## config.mk

```make
export PLATFORM = ihp-sg13g2
export DESIGN_NAME = hls_ctrl_loop_monitor
export DESIGN_NICKNAME = d
export VERILOG_FILES = /design/src/rtl/hls_mon_pkg.sv /design/src/rtl/sat_counter.sv /design/src/rtl/hls_ctrl_loop_monitor.sv
export SDC_FILE = /design/constraint.sdc
export NUM_CORES = 1
export LEC_CHECK = 0
export CAP_MARGIN = 10
export CELL_PAD_IN_SITES_DETAIL_PLACEMENT = 0
export CELL_PAD_IN_SITES_GLOBAL_PLACEMENT = 2
export CORE_MARGIN = 24
export CORE_UTILIZATION = 42
export DETAILED_ROUTE_END_ITERATION = 10
export DONT_BUFFER_PORTS = 1
export PLACE_DENSITY = 0.83
export SLEW_MARGIN = 10
export SYNTH_ARGS = -nofsm -noshare
export SYNTH_HDL_FRONTEND = slang
export SYNTH_HIERARCHICAL = 1
export SYNTH_SLANG_ARGS = --single-unit
```

## constraint.sdc

```tcl
create_clock -name clock -period 1.9 [get_ports clock]
set_input_delay 0 -clock clock [delete_from_list [all_inputs] [get_ports clock]]
set_output_delay 0 -clock clock [all_outputs]
set_load 0.03 [all_outputs]
```

## src/rtl/hls_mon_pkg.sv

```systemverilog
// Shared types and default widths for the HLS ap_ctrl / pipelined-loop monitor.
package hls_mon_pkg;

  localparam int unsigned STATE_W_DEF = 4;
  localparam int unsigned CNT_W_DEF   = 32;

  typedef enum logic [1:0] {
    IDLE      = 2'd0,
    BUSY      = 2'd1,
    DONE_WAIT = 2'd2
  } mod_state_t;

endpackage : hls_mon_pkg

```

## src/rtl/sat_counter.sv

```systemverilog
// Up/down counter that clamps at all-ones and at zero; simultaneous inc and dec cancel.
module sat_counter #(
  parameter int unsigned W = 32
) (
  input  logic         clock,
  input  logic         reset,
  input  logic         en_i,
  input  logic         inc_i,
  input  logic         dec_i,
  output logic [W-1:0] cnt_o
);

  localparam logic [W-1:0] ONE = W'(1);

  logic [W-1:0] cnt_q, cnt_d;

  // NOTE: default assigned first so no path through always_comb leaves cnt_d unassigned (no latch).
  always_comb begin
    cnt_d = cnt_q;
    if (en_i) begin
      if (inc_i && !dec_i && (cnt_q != '1)) begin
        cnt_d = cnt_q + ONE;
      end else if (dec_i && !inc_i && (cnt_q != '0)) begin
        cnt_d = cnt_q - ONE;
      end
    end
  end

  // NOTE: state registers use non-blocking assignments so every flop samples pre-edge values.
  always_ff @(posedge clock or posedge reset) begin
    if (reset) begin
      cnt_q <= '0;
    end else begin
      cnt_q <= cnt_d;
    end
  end

  assign cnt_o = cnt_q;

endmodule : sat_counter

```

## src/rtl/hls_ctrl_loop_monitor.sv

```systemverilog
// Passive monitor of an HLS block's ap_ctrl handshake and pipelined loop FSM;
// all status and counters are registered and freeze once finish is seen.
module hls_ctrl_loop_monitor
  import hls_mon_pkg::*;
#(
  parameter int unsigned STATE_W = STATE_W_DEF,
  parameter int unsigned CNT_W   = CNT_W_DEF
) (
  input  logic               clock,
  input  logic               reset,
  input  logic               ap_start,
  input  logic               ap_ready,
  input  logic               ap_done,
  input  logic               ap_continue,
  input  logic               finish,
  input  logic [STATE_W-1:0] cur_state,
  input  logic [STATE_W-1:0] iter_start_state,
  input  logic [STATE_W-1:0] iter_end_state,
  input  logic [STATE_W-1:0] quit_state,
  input  logic               iter_start_block,
  input  logic               iter_end_block,
  input  logic               quit_block,
  input  logic               iter_start_enable,
  input  logic               iter_end_enable,
  input  logic               quit_enable,
  input  logic               loop_start,
  input  logic               loop_ready,
  input  logic               loop_done,
  input  logic               loop_continue,
  input  logic               quit_at_end,
  output logic [1:0]         mod_state,
  output logic [CNT_W-1:0]   mod_start_cnt,
  output logic [CNT_W-1:0]   mod_ready_cnt,
  output logic [CNT_W-1:0]   mod_done_cnt,
  output logic [CNT_W-1:0]   mod_busy_cyc,
  output logic               loop_active,
  output logic [CNT_W-1:0]   loop_inv_cnt,
  output logic [CNT_W-1:0]   iter_start_cnt,
  output logic [CNT_W-1:0]   iter_end_cnt,
  output logic [CNT_W-1:0]   stall_cyc,
  output logic [CNT_W-1:0]   inflight,
  output logic               err_done_idle,
  output logic               err_end_empty,
  output logic               frozen
);

  mod_state_t mod_state_q, mod_state_d;
  logic       loop_active_q, loop_active_d;
  logic       err_done_idle_q, err_end_empty_q, frozen_q;

  logic       run;
  logic       start_inc, done_inc, busy_inc, err_idle_set;
  logic       inv_inc;
  logic       ev_s, ev_e, ev_q, ev_end, ev_stall, err_empty_set;

  // loop_ready carries no information beyond the stage qualifiers.
  logic       unused_loop_ready;
  assign unused_loop_ready = loop_ready;

  // The finish cycle itself is already excluded from all accounting.
  assign run = !frozen_q && !finish;

  always_comb begin
    mod_state_d  = mod_state_q;
    start_inc    = 1'b0;
    done_inc     = 1'b0;
    err_idle_set = 1'b0;
    unique case (mod_state_q)
      IDLE: begin
        if (ap_start) begin
          start_inc = 1'b1;
          if (ap_done) begin
            done_inc = 1'b1;
            if (ap_continue) mod_state_d = IDLE;
            else             mod_state_d = DONE_WAIT;
          end else begin
            mod_state_d = BUSY;
          end
        end else if (ap_done) begin
          err_idle_set = 1'b1;
        end
      end
      BUSY: begin
        if (ap_done) begin
          done_inc = 1'b1;
          if (ap_continue) mod_state_d = IDLE;
          else             mod_state_d = DONE_WAIT;
        end
      end
      DONE_WAIT: begin
        if (ap_continue) begin
          if (ap_start) begin
            start_inc   = 1'b1;
            mod_state_d = BUSY;
          end else begin
            mod_state_d = IDLE;
          end
        end
      end
      default: mod_state_d = IDLE;
    endcase
  end

  assign busy_inc = (mod_state_q != IDLE);

  // A done coinciding with a fresh start re-arms the loop instead of closing it.
  always_comb begin
    loop_active_d = loop_active_q;
    inv_inc       = 1'b0;
    if (!loop_active_q) begin
      if (loop_start) begin
        loop_active_d = 1'b1;
        inv_inc       = 1'b1;
      end
    end else if (loop_done) begin
      if (loop_start) begin
        inv_inc = 1'b1;
      end else if (loop_continue) begin
        loop_active_d = 1'b0;
      end
    end
  end

  assign ev_s = (cur_state == iter_start_state) && iter_start_enable && !iter_start_block;
  assign ev_e = (cur_state == iter_end_state) && iter_end_enable && !iter_end_block;
  assign ev_q = quit_at_end && (cur_state == quit_state) && quit_enable && !quit_block;

  // The quit stage is the end stage when quit_at_end is set, so it folds into one end event.
  assign ev_end        = ev_e || ev_q;
  assign err_empty_set = ev_end && !ev_s && (inflight == '0);
  assign ev_stall      = loop_active_q && (cur_state == iter_start_state) &&
                         iter_start_enable && iter_start_block;

  always_ff @(posedge clock or posedge reset) begin
    if (reset) begin
      mod_state_q     <= IDLE;
      loop_active_q   <= 1'b0;
      err_done_idle_q <= 1'b0;
      err_end_empty_q <= 1'b0;
      frozen_q        <= 1'b0;
    end else begin
      frozen_q <= frozen_q || finish;
      if (run) begin
        mod_state_q     <= mod_state_d;
        loop_active_q   <= loop_active_d;
        err_done_idle_q <= err_done_idle_q || err_idle_set;
        err_end_empty_q <= err_end_empty_q || err_empty_set;
      end
    end
  end

  sat_counter #(.W(CNT_W)) u_start_cnt (
    .clock(clock), .reset(reset), .en_i(run), .inc_i(start_inc), .dec_i(1'b0), .cnt_o(mod_start_cnt)
  );
  sat_counter #(.W(CNT_W)) u_ready_cnt (
    .clock(clock), .reset(reset), .en_i(run), .inc_i(ap_ready), .dec_i(1'b0), .cnt_o(mod_ready_cnt)
  );
  sat_counter #(.W(CNT_W)) u_done_cnt (
    .clock(clock), .reset(reset), .en_i(run), .inc_i(done_inc), .dec_i(1'b0), .cnt_o(mod_done_cnt)
  );
  sat_counter #(.W(CNT_W)) u_busy_cyc (
    .clock(clock), .reset(reset), .en_i(run), .inc_i(busy_inc), .dec_i(1'b0), .cnt_o(mod_busy_cyc)
  );
  sat_counter #(.W(CNT_W)) u_loop_inv_cnt (
    .clock(clock), .reset(reset), .en_i(run), .inc_i(inv_inc), .dec_i(1'b0), .cnt_o(loop_inv_cnt)
  );
  sat_counter #(.W(CNT_W)) u_iter_start_cnt (
    .clock(clock), .reset(reset), .en_i(run), .inc_i(ev_s), .dec_i(1'b0), .cnt_o(iter_start_cnt)
  );
  sat_counter #(.W(CNT_W)) u_iter_end_cnt (
    .clock(clock), .reset(reset), .en_i(run), .inc_i(ev_end), .dec_i(1'b0), .cnt_o(iter_end_cnt)
  );
  sat_counter #(.W(CNT_W)) u_stall_cyc (
    .clock(clock), .reset(reset), .en_i(run), .inc_i(ev_stall), .dec_i(1'b0), .cnt_o(stall_cyc)
  );
  sat_counter #(.W(CNT_W)) u_inflight (
    .clock(clock), .reset(reset), .en_i(run), .inc_i(ev_s), .dec_i(ev_end), .cnt_o(inflight)
  );

  assign mod_state     = mod_state_q;
  assign loop_active   = loop_active_q;
  assign err_done_idle = err_done_idle_q;
  assign err_end_empty = err_end_empty_q;
  assign frozen        = frozen_q;

endmodule : hls_ctrl_loop_monitor

```

==> results_dict.tcl, run 1 <==
set metrics [dict create \
    status "finished, final reports clean" \
    worst-endpoint-arrival_ns 1.95 \
    dieHeight_microns 340.4 \
    hp-class "input port to asynchronous set/reset pin" \
    yosys_warning_count 12 \
    finalHoldViolCount 0 \
    synth_compound_area_share_pct 9.454 \
    critPathLaunchType "flip-flop" \
    worstPathRequired_ns 2.05 \
    power.density_cell_area_nw_per_um2 384.3 \
    wl_per_cell_microns 33.73 \
    fmax_mhz 554.2 \
    grt_pass1_vias 19960 \
    maxSlewHeadroom_pct 80.80 \
    synth.area.mux_share_pct 1.819 \
    filler_instances 4965 \
    fanout_violations 0 \
    cts_tree "built" \
    vias_per_cell 7.001 \
    antenna_found_initial 0 \
    worst_path_dominant_cell_family "simple AND/OR/NAND/NOR gates" \
    cts_num_sinks 294 \
    tapCellCount 0 \
    dpl.cell_count 2823 \
    cts.path.max_buffers 3 \
    final.setup.tns_ns 0 \
    netlist_instances 2326 \
    seq_area_frac_synth_pct 40.12 \
    wl_microns 97590 \
    worstPathBufferInverterCount 2 \
    boundaryPins 328 \
    grt_use_total_pct 10.72 \
    antenna_violating_nets_post_route 0 \
    start_util_pct 42.76 \
    dominant_cell_type_by_area_after_synthesis "sg13g2_dfrbpq_1" \
    h-tree-depth 3 \
    drv_cap 0 \
    gp_congestion 0.5505 \
    n_antenna_cell 0 \
    static_leakage_power_uw 2.815 \
    final-instance-count-excl-fill 2893 \
    irDropWorstVdd_uv 6218 \
    synth_seq_cells 294 \
    crit_path_cell_trace "nand4_1 > nor3_2 > nand4_1 > a22oi_1 > buf_2 > nand2b_1 > buf_2 > a21oi_1 > xor2_1" \
    yosysUniqueCellTypes 33 \
    cts_made_buffers 46 \
    synth.top_cell.area_share_pct 40.12 \
    drive_above_1_share_pct 5.254 \
    total_power_uw 16140 \
    floorplan.die_area_sq_um 115900 \
    netlist_area_sq_um 35910 \
    final_max_slew_viol_count 0 \
    clk_pin_slew_worst_paths_ns 0.03 \
    synth_xor_xnor_area_share_pct 11.76 \
    floorplan.rows 76 \
    wire_length_of_the_first_global_routing_pass_microns 147300 \
    clkLatencyLatePin_ns 0.28 \
    cts_root_buf "sg13g2_buf_16" \
    syn-mean-instance-area_sq_um 15.44 \
    first_pass_iters 5 \
    tightestPinTransition_ns 0.4814 \
    grt_start_max_net_pins 9 \
    die_width_microns 340.4 \
    syn_to_final_growth_pct 16.96 \
    slowest_stage "sg13g2_nand4_1" \
    nets 2925 \
    finalCritPeriodShare_pct 94.96 \
    yosys.area_share.simple_pct 33.02 \
    coreArea_sq_um 83980 \
    post_detail_place_hpwl_microns 78490 \
    grt-ovfl-total 0 \
    regArea_sq_um 14400 \
    port_buffers 0 \
    critical_path_sink_type "flip-flop" \
    synth_area_leaders "sg13g2_dfrbpq_1, sg13g2_xnor2_1, sg13g2_nor2_1" \
    vias 20250 \
    timing.setup.critical_path_class "flip-flop to flip-flop" \
    setup_violations 0 \
    skew_ns 0.01049 \
    post-route-min-period_ns 1.804 \
    detail_route.iter0.violations 1502 \
    synth_comb_area_leader "simple AND/OR/NAND/NOR gates" \
    critical_path.max_stage_delay_ns 0.29 \
    drc 0 \
    worst-path-max-fanout 7 \
    multi_input_comb_area_sq_um 20250 \
]
[metrics by stage]
stage | hold slack (ns) | instance area, sq um | util, % | worst slack, ns
CTS | 0.002536 | 41780 | 49.75 | 0.04800
global placement | 0.1298 | 39420 | 46.94 | -0.1970
finish | 0.03023 | 42000 | 50.01 | 0.09568
global route | 0.02421 | 42000 | 50.01 | -0.007355
detailed placement | 0.1400 | 39420 | 46.94 | -0.2428
floorplan | 0.1241 | 36070 | - | 0.2033
[cells by family after synthesis]
family | Yosys count
muxes | 36
AOI/OAI and AO/OA | 348
other | 1
and+or+nand+nor | 1207
xor gates and xnor gates | 291
DFF | 294
buffers and inverters | 149
[worst reg2reg max path: cells and delay by family (launching register included)]
kind,cells,stage delay [ns]
and+or+nand+nor,4,0.85
xor gates and xnor gates,1,0.11
buffers and inverters,2,0.30
AOI/OAI and AO/OA,2,0.19
DFF,1,0.23
[Yosys cell counts]
library cell / count
sg13g2_nand2b_1: 30
sg13g2_nor2_1: 220
sg13g2_buf_1: 27
sg13g2_and3_1: 47
sg13g2_nand2_1: 137
sg13g2_nor3_1: 90
sg13g2_a221oi_1: 10
sg13g2_and4_1: 54
sg13g2_buf_4: 9
sg13g2_tielo: 1
sg13g2_a21o_1: 19
sg13g2_or3_1: 36
sg13g2_nor4_1: 143
sg13g2_buf_2: 27
sg13g2_mux2_1: 36
sg13g2_or2_1: 39
sg13g2_nor2b_1: 19
sg13g2_nand3_1: 120
sg13g2_o21ai_1: 111
sg13g2_and2_1: 46
sg13g2_nor4_2: 5
sg13g2_xor2_1: 97
sg13g2_nand4_1: 146
sg13g2_nor2_2: 10
sg13g2_nand3b_1: 10
sg13g2_nor3_2: 9
sg13g2_inv_1: 68
sg13g2_xnor2_1: 194
sg13g2_dfrbpq_1: 294
sg13g2_buf_8: 18
sg13g2_a21oi_1: 144
sg13g2_a22oi_1: 64
sg13g2_or4_1: 46
[routing by layer]
| layer | vias to the layer above | track usage [%] | wire length (microns) |
|---|---|---|---|
| Metal5 | - | 0 | 78 |
| Metal4 | 16 | 0.1055 | 3426 |
| Metal3 | 608 | 17.07 | 43650 |
| Metal2 | 9730 | 26.66 | 50430 |
| Metal1 | 9900 | - | - |
[timing repair]
item                                    in CTS  in global routing
resized for setup                            0                 17
hold buffers                                 8                  0
endpoints found under the hold margin       30                  0
setup buffers                                0                 12
endpoints found under the setup margin       0                 90
[cells in the final DEF (no fill, tap or decap), types with 36 or more instances in the layout]
cell type	instances
sg13g2_buf_1	506
sg13g2_dfrbpq_1	294
sg13g2_nor2_1	215
sg13g2_xnor2_1	194
sg13g2_nand4_1	146
sg13g2_a21oi_1	144
sg13g2_nor4_1	137
sg13g2_nand2_1	137
sg13g2_nand3_1	120
sg13g2_o21ai_1	111
sg13g2_xor2_1	97
sg13g2_nor3_1	86
sg13g2_inv_1	68
sg13g2_a22oi_1	64
sg13g2_and4_1	54
sg13g2_buf_16	49
sg13g2_and3_1	47
sg13g2_or4_1	46
sg13g2_and2_1	46
sg13g2_or2_1	39
sg13g2_buf_2	37
sg13g2_or3_1	36
sg13g2_mux2_1	36
[final timing paths]
path	from	endpoint	slack [ns]	cells after the start
worst max-delay path	u_ready_cnt/cnt_o[1]	u_ready_cnt/cnt_o[2]	0.1	9
worst min-delay path	reset	err_end_empty	0.03	1
worst max register to register	u_ready_cnt/cnt_o[1]	u_ready_cnt/cnt_o[2]	0.1	9
worst min register to register	u_iter_start_cnt/cnt_o[30]	u_iter_start_cnt/cnt_o[30]	0.30	1
max in group asynchronous	reset	u_inflight/cnt_o[14]	0.49	4
min in group clock	finish	u_done_cnt/cnt_o[31]	0.06	4
[registers in the layout (all words and copies together) (netlist names)]
name and flops:
err_done_idle 1, u_stall_cyc/cnt_o 32, u_inflight/cnt_o 32, frozen 1, u_ready_cnt/cnt_o 32, u_busy_cyc/cnt_o 32, u_start_cnt/cnt_o 32, u_iter_start_cnt/cnt_o 32
loop_active 1, u_done_cnt/cnt_o 32, u_loop_inv_cnt/cnt_o 32, u_iter_end_cnt/cnt_o 32, err_end_empty 1, mod_state 2
[power by group]
group	total [uW]	switching [uW]	internal, uW
Sequential	8730	124	8610
Combinational	1660	1110	557
Clock	5750	1990	3750
Total	16100	3220	12900
[area by class of cell]
class / count / area share (%)
tie cells: 24 / 0.4148
flip-flops and latches: 294 / 34.30
clock buffers: 49 / 5.292
inverters: 68 / 0.8814
clock inverters: 1 / 0.01728
repair buffers: 575 / 10.88
multi-input cells: 1882 / 48.22
Note: power is estimated with default switching activity, not from simulation.
==> inputs of run 2 (changes only) <==
--- a/config.mk
+++ b/config.mk
@@ -6,9 +6,10 @@
 export NUM_CORES = 1
 export LEC_CHECK = 0
+export ABC_AREA = 1
 export CAP_MARGIN = 10
 export CELL_PAD_IN_SITES_DETAIL_PLACEMENT = 0
 export CELL_PAD_IN_SITES_GLOBAL_PLACEMENT = 2
 export CORE_MARGIN = 24
-export CORE_UTILIZATION = 42
+export CORE_UTILIZATION = 40
 export DETAILED_ROUTE_END_ITERATION = 10
 export DONT_BUFFER_PORTS = 1
==> constraint.sdc (replaced) <==
create_clock -name clock -period 1.9 [get_ports clock]
set_input_delay 0.095 -clock clock [delete_from_list [all_inputs] [get_ports clock]]
set_output_delay 0.095 -clock clock [all_outputs]
set_load 0.03 [all_outputs]
==> results_dict.tcl, run 2 <==
set metrics [dict create \
    reg2reg_from "mod_state[0]" \
    coreArea_sq_um 111400 \
    reg2reg_depth 34 \
    dpl.cell_count 4852 \
    post_detail_place_hpwl_microns 94190 \
    h-tree-depth 3 \
    r2r_setup_slack_ns -0.69 \
    gp_congestion 0.5530 \
    static_leakage_power_uw 3.432 \
    cts_num_sinks 294 \
    grt_start_max_net_pins 10 \
    metal3WireLength_microns 53370 \
    cts.path.max_buffers 3 \
    drc 0 \
    synth_area_leaders "sg13g2_dfrbpq_1, sg13g2_xnor2_1, sg13g2_nand2_1" \
    dominant_cell_type_by_area_after_synthesis "sg13g2_dfrbpq_1" \
    startpoint "mod_state[0]" \
    hp-class "input port to asynchronous set/reset pin" \
    wl_microns 121000 \
    clkLatencyLatePin_ns 0.30 \
    seq_area_frac_synth_pct 32.02 \
    vias 27470 \
    worstPathRequired_ns 2.07 \
    grt_use_total_pct 10.80 \
    grt_pass1_vias 28700 \
    status "finished with violations" \
    irDropWorstVdd_uv 21200 \
    final-instance-count-excl-fill 5238 \
    mostFrequentLayoutCell "sg13g2_buf_1" \
    cts_made_buffers 46 \
    wl_per_cell_microns 23.10 \
    worst-path-max-fanout 4 \
    drive_above_1_share_pct 21.78 \
    clk_pin_slew_worst_paths_ns 0.03 \
    fmax_mhz 385.7 \
    wire_length_of_the_first_global_routing_pass_microns 190700 \
    synth_seq_cells 294 \
    timing.setup.critical_path_class "flip-flop to flip-flop" \
    yosys_most_used_dff "sg13g2_dfrbpq_1" \
    drv_cap 0 \
    start_util_pct 40.36 \
    maxUsedRoutingLayer "Metal4" \
    synth.top_cell.area_share_pct 32.02 \
    detail_route.iter0.violations 1204 \
    netlist_area_sq_um 44980 \
    syn-mean-instance-area_sq_um 12.29 \
    critPathLaunchType "flip-flop" \
    grt-ovfl-total 0 \
    violations_in_the_final_reports "setup timing" \
    filler_instances 6739 \
    nets 5270 \
    critical_path.max_stage_delay_ns 0.19 \
    yosys_warning_count 12 \
    worst-endpoint-arrival_ns 2.76 \
    final_max_slew_viol_count 0 \
    r2r_end "u_start_cnt/cnt_o[31]" \
    vias_per_cell 5.245 \
    slowest_stage "sg13g2_dfrbpq_2" \
    endpoint "u_start_cnt/cnt_o[31]" \
    cts_root_buf "sg13g2_buf_16" \
    placed_cell_area_sq_um 54750 \
    syn_to_final_growth_pct 36.89 \
    dieHeight_microns 383.3 \
    cts_tree "built" \
    critical_path_sink_type "flip-flop" \
    antenna_found_initial 0 \
    port_buffers 0 \
    n_antenna_cell 0 \
    tapCellCount 0 \
    most-common-layout-cells "sg13g2_buf_1, sg13g2_nor2_1, sg13g2_xnor2_1, sg13g2_nand2_2, sg13g2_nand2_1" \
    tightestPinTransition_ns 0.3412 \
    post-route-min-period_ns 2.593 \
    skew_ns 0.02190 \
    maxSlewHeadroom_pct 86.39 \
    power.density_cell_area_nw_per_um2 398.3 \
    fanout_violations 0 \
    first_pass_iters 5 \
    finalCritPeriodShare_pct 136.5 \
    boundaryPins 328 \
    netlist_instances 3659 \
    die_width_microns 383.3 \
    finalHoldViolCount 0 \
    setup_violations 185 \
    antenna_violating_nets_post_route 0 \
    setup_ws_ns -0.6930 \
    synth.most_common_cell "sg13g2_nand2_1" \
    yosysUniqueCellTypes 28 \
    crit_path_frequent_cell "sg13g2_nand2_2" \
    wl_metal4_microns 3654 \
    post_route_design_area_sq_um 61570 \
    synth_top_cells_by_count "sg13g2_nand2_1, sg13g2_nor2_1, sg13g2_xnor2_1" \
    grt_setup_unrepaired "yes" \
    floorplan.rows 88 \
    final.setup.tns_ns -61.04 \
    floorplan.die_area_sq_um 147000 \
    metal2_layer_wirelength_in_the_final_routing_microns 64000 \
]
[run 2: cell types whose count changed in the layout (fill, tap and decap cells not counted), moves of 123 or more]
cell / before / now
sg13g2_buf_1: 506 / 1360
sg13g2_dfrbpq_1: 294 / 21
sg13g2_o21ai_1: 111 / 276
sg13g2_xnor2_1: 194 / 470
sg13g2_nor4_1: 137 / 0
sg13g2_nor2_1: 215 / 473
sg13g2_dfrbpq_2: 0 / 273
sg13g2_nand2_1: 137 / 387
sg13g2_inv_1: 68 / 339
sg13g2_buf_2: 37 / 160
sg13g2_nand2_2: 0 / 387
sg13g2_a21oi_1: 144 / 288
[run 2: how the worst min path moves through the flow]
stage / slack, ns / cells past startpoint / end
6_report: 0.06 / 1 / u_done_cnt/cnt_o[10]
5_1_grt: -0.02 / 4 / err_done_idle
4_1_cts: 0.01 / 1 / u_busy_cyc/cnt_o[1]
3_5_place_dp: 0.26 / 3 / mod_state[1]
3_3_place_gp: 0.25 / 2 / loop_active
2_1_floorplan: 0.24 / 3 / mod_state[1]
[run 2: through the flow]
stage          utilization [%]  hold slack, ns  worst slack, ns  power, uW
6_report                 55.25         0.06372          -0.6930      24520
5_1_grt                  55.25        -0.01807           -1.018      25920
4_1_cts                  55.58        0.009702          -0.6020      24400
3_5_place_dp             49.12          0.2587          -0.6417      17770
3_3_place_gp             49.12          0.2508          -0.5951      17700
2_1_floorplan                -          0.2404          -0.3755      15080
[run 2: final cells by class]
| cell class | instances | area (sq um) | share of cell area [%] |
|---|---|---|---|
| Clock buffer | 49 | 2223 | 3.610 |
| Clock inverter | 1 | 7.258 | 0.01179 |
| Inverter | 365 | 2088 | 3.392 |
| Multi-Input combinational cell | 2890 | 28730 | 46.67 |
| Sequential cell | 294 | 14900 | 24.20 |
| Tie cell | 16 | 116.1 | 0.1886 |
| Timing Repair Buffer | 1623 | 13510 | 21.94 |
[run 2: what timing repair did]
action                     in CTS  in global routing
hold buffers                    7                  1
pin swaps                     155                238
hold endpoints to repair        8                  2
setup buffers                 540                209
setup endpoints to repair     219                252
resized for setup             233                292
[run 2: where the power goes]
group / switching, uW / internal (uW) / total, uW
clock network: 2050 / 3750 / 5810
registers: 264 / 9430 / 9690
logic: 5250 / 3760 / 9020
total: 7570 / 16900 / 24500
[run 2: worst max-delay path: cells and delay by family (launching register included)]
| kind | cells | cell delay [ns] |
|---|---|---|
| AOI/OAI and AO/OA | 1 | 0.09 |
| DFF | 1 | 0.19 |
| and+or+nand+nor | 26 | 1.62 |
| buffers and inverters | 6 | 0.47 |
| xor gates and xnor gates | 1 | 0.12 |
[run 2: layer usage]
metal | track usage, % | vias to the layer above
Metal5 | 0 | -
Metal3 | 17.21 | 425
Metal1 | - | 15000
Metal4 | 0.5799 | 0
Metal2 | 26.31 | 12050
[run 2: cell families (layout without fill, tap and decap cells)]
logic type | count (synthesis) | after routing | share of synthesized area [%]
AND/OR/NAND/NOR | 1767 | 1767 | 31.60
flip-flops | 294 | 294 | 32.02
AO/OA/AOI/OAI | 602 | 602 | 12.14
other | 1 | 16 | 0.01613
buffers and inverters | 474 | 2038 | 7.410
XOR/XNOR | 521 | 521 | 16.81
==> inputs of run 3 (changes only) <==
==> constraint.sdc (replaced) <==
create_clock -name clock -period 1.9 [get_ports clock]
set_input_delay 0.19 -clock clock [delete_from_list [all_inputs] [get_ports clock]]
set_output_delay 0.19 -clock clock [all_outputs]
set_load 0.03 [all_outputs]
==> results_dict.tcl, run 3 (synthesis gave the netlist of run 2 again) <==
set metrics [dict create \
    crit_path_frequent_cell "sg13g2_o21ai_1" \
    clock_power_share_pct 23.7 \
    tightestPinTransition_ns 0.3593 \
    detail_route.iter0.violations 1303 \
    cts_num_sinks 294 \
    cts_made_buffers 46 \
    startpoint "mod_state[0]" \
    post-route-util_pct 55.73 \
    metal2_layer_wirelength_in_the_final_routing_microns 63030 \
    start_util_pct 40.36 \
    skew_ns 0.007248 \
    fmax_mhz 361.2 \
    hp-class "input port to asynchronous set/reset pin" \
    wire_length_of_the_first_global_routing_pass_microns 191500 \
    multi_input_comb_area_sq_um 28850 \
    irDropWorstVdd_uv 31860 \
    h-tree-depth 3 \
    vias 28040 \
    port_buffers 0 \
    nets 5342 \
    most-common-layout-cells "sg13g2_buf_1, sg13g2_xnor2_1, sg13g2_nor2_1, sg13g2_nand2_2, sg13g2_nand2_1" \
    timing.critical_path.depth 27 \
    final.setup.tns_ns -68.55 \
    cts.path.max_buffers 3 \
    regArea_sq_um 14720 \
    r2r_end "u_start_cnt/cnt_o[28]" \
    grt-ovfl-total 0 \
    vias_per_cell 5.280 \
    combinational_share_of_power_pct 37.4 \
    worst_path_dominant_cell_family "simple AND/OR/NAND/NOR gates" \
    final_max_slew_viol_count 0 \
    fanout_violations 0 \
    finalHoldViolCount 0 \
    post-route-min-period_ns 2.768 \
    endpoint "u_start_cnt/cnt_o[28]" \
    metal3WireLength_microns 54620 \
    n_antenna_cell 0 \
    power.internal_uw 17000 \
    die_width_microns 383.3 \
    slowest_stage "sg13g2_o21ai_1" \
    cts_tree "built" \
    syn_to_final_growth_pct 38.08 \
    total_power_uw 24690 \
    grt_use_total_pct 10.80 \
    timing.setup.critical_path_class "flip-flop to flip-flop" \
    critical_path_sink_type "flip-flop" \
    coreArea_sq_um 111400 \
    reg2reg_from "mod_state[0]" \
    grt_setup_unrepaired "yes" \
    antenna_found_initial 0 \
    setup_ws_ns -0.8683 \
    reg2reg_depth 27 \
    finalCritPeriodShare_pct 145.7 \
    place_ws_ns -0.7185 \
    clkLatencyLatePin_ns 0.29 \
    power.share.sequential_pct 39.0 \
    worst-endpoint-arrival_ns 2.93 \
    grt_pass1_vias 29130 \
    cts_root_buf "sg13g2_buf_16" \
    setup_violations 191 \
    critPathLaunchType "flip-flop" \
    floorplan.rows 88 \
    worstPathBufferInverterCount 6 \
    post_detail_place_hpwl_microns 93950 \
    worst-path-max-fanout 4 \
    wl_per_cell_microns 22.96 \
    violations_in_the_final_reports "setup timing" \
    power.density_cell_area_nw_per_um2 397.5 \
    fin_worst_hold_slack_ns 0.06418 \
    drc 0 \
    drive_above_1_share_pct 20.26 \
    p_sw_uw 7690 \
    floorplan.die_area_sq_um 147000 \
    swShare_pct 31.15 \
    dieHeight_microns 383.3 \
    maxSlewHeadroom_pct 85.67 \
    first_pass_iters 5 \
    r2r_setup_slack_ns -0.87 \
    static_leakage_power_uw 3.402 \
    drv_cap 0 \
    filler_instances 6715 \
    wl_metal4_microns 4267 \
    mostFrequentLayoutCell "sg13g2_buf_1" \
    antenna_violating_nets_post_route 0 \
    worstPathRequired_ns 2.06 \
    status "finished with violations" \
    clk_pin_slew_worst_paths_ns 0.03 \
    grt_start_max_net_pins 11 \
    boundaryPins 328 \
    gp_congestion 0.5528 \
    critical_path.max_stage_delay_ns 0.22 \
    tapCellCount 0 \
    wl_microns 121900 \
]
==> run 3: cell types whose count changed in the layout (fill, tap and decap cells not counted), moves of 7 or more <==
| cell | previous run | this run |
|---|---|---|
| sg13g2_a21oi_2 | 38 | 49 |
| sg13g2_inv_1 | 339 | 332 |
| sg13g2_dfrbpq_1 | 21 | 121 |
| sg13g2_nand2_1 | 387 | 379 |
| sg13g2_a21oi_1 | 288 | 277 |
| sg13g2_buf_1 | 1360 | 1436 |
| sg13g2_nand2_2 | 387 | 395 |
| sg13g2_dlygate4sd3_1 | 8 | 1 |
| sg13g2_dfrbpq_2 | 273 | 173 |
==> run 3: layout make-up <==
type / count / share of cell area, %
multi-input combinational: 2890 / 46.45
sequential: 294 / 23.69
timing repair buffer: 1695 / 22.66
clock buffer: 49 / 3.579
inverter: 365 / 3.424
tie: 16 / 0.1870
clock inverter: 1 / 0.01168
==> run 3: power groups by stage <==
stage                     Sequential (uW)  Combinational, uW  Clock [uW]
final                                9620               9220        5840
after CTS                            9610               9020        5900
after global routing                 9670              10300        6150
after detailed placement             9650               8040           0
after global placement               9630               7990           0
after floorplan                     10600               4410           0
==> run 3: worst reg2reg max path, stage delays in order (launching register included) <==
cell	delay, ns
sg13g2_dfrbpq_2	0.20
sg13g2_inv_4	0.03
sg13g2_nand3_1	0.13
sg13g2_o21ai_1	0.22
sg13g2_buf_8	0.14
sg13g2_inv_8	0.03
sg13g2_nor2_2	0.09
sg13g2_nand2_2	0.11
sg13g2_buf_2	0.10
sg13g2_buf_2	0.08
sg13g2_xnor2_1	0.14
sg13g2_nand2_2	0.09
sg13g2_buf_1	0.08
sg13g2_nand2_2	0.04
sg13g2_nand3_1	0.08
sg13g2_o21ai_1	0.07
sg13g2_nand3_1	0.09
sg13g2_o21ai_1	0.07
sg13g2_nand3_1	0.09
sg13g2_o21ai_1	0.08
sg13g2_nand3_1	0.11
sg13g2_o21ai_1	0.08
sg13g2_nand3_1	0.10
sg13g2_o21ai_1	0.08
sg13g2_nand2b_2	0.07
sg13g2_o21ai_1	0.06
sg13g2_xnor2_1	0.12
sg13g2_a21oi_1	0.08
==> run 3: repair_timing <==
item / CTS / global route
resized for setup: 273 / 342
endpoints found under the hold margin: 1 / 0
setup buffers: 624 / 211
pin swaps: 152 / 236
hold buffers: 1 / 0
endpoints found under the setup margin: 220 / 253
==> run 3: worst min-delay path by stage <==
stage,from,endpoint,slack [ns]
after floorplan,ap_continue,mod_state[1],0.34
after global placement,loop_start,loop_active,0.34
after detailed placement,loop_start,loop_active,0.34
after CTS,ap_continue,mod_state[1],0.01
after global routing,ap_continue,mod_state[1],0.02
final,reset,u_iter_start_cnt/cnt_o[2],0.06
==> run 3: per-stage QoR <==
step | instance area, sq um | std cells
detailed placement | 54490 | 4859
finish | 62110 | 5310
CTS | 62240 | 5525
global placement | 54490 | 4859
floorplan | 46040 | 3674
global route | 62110 | 5310
==> run 3: metal layers <==
| metal | vias to the layer above | global-route usage [%] | part of all wire, % |
|---|---|---|---|
| Metal5 | - | 0 | 0 |
| Metal4 | 0 | 0.6709 | 3.5 |
| Metal3 | 564 | 17.50 | 45 |
| Metal2 | 12350 | 25.87 | 52 |
| Metal1 | 15130 | - | - |
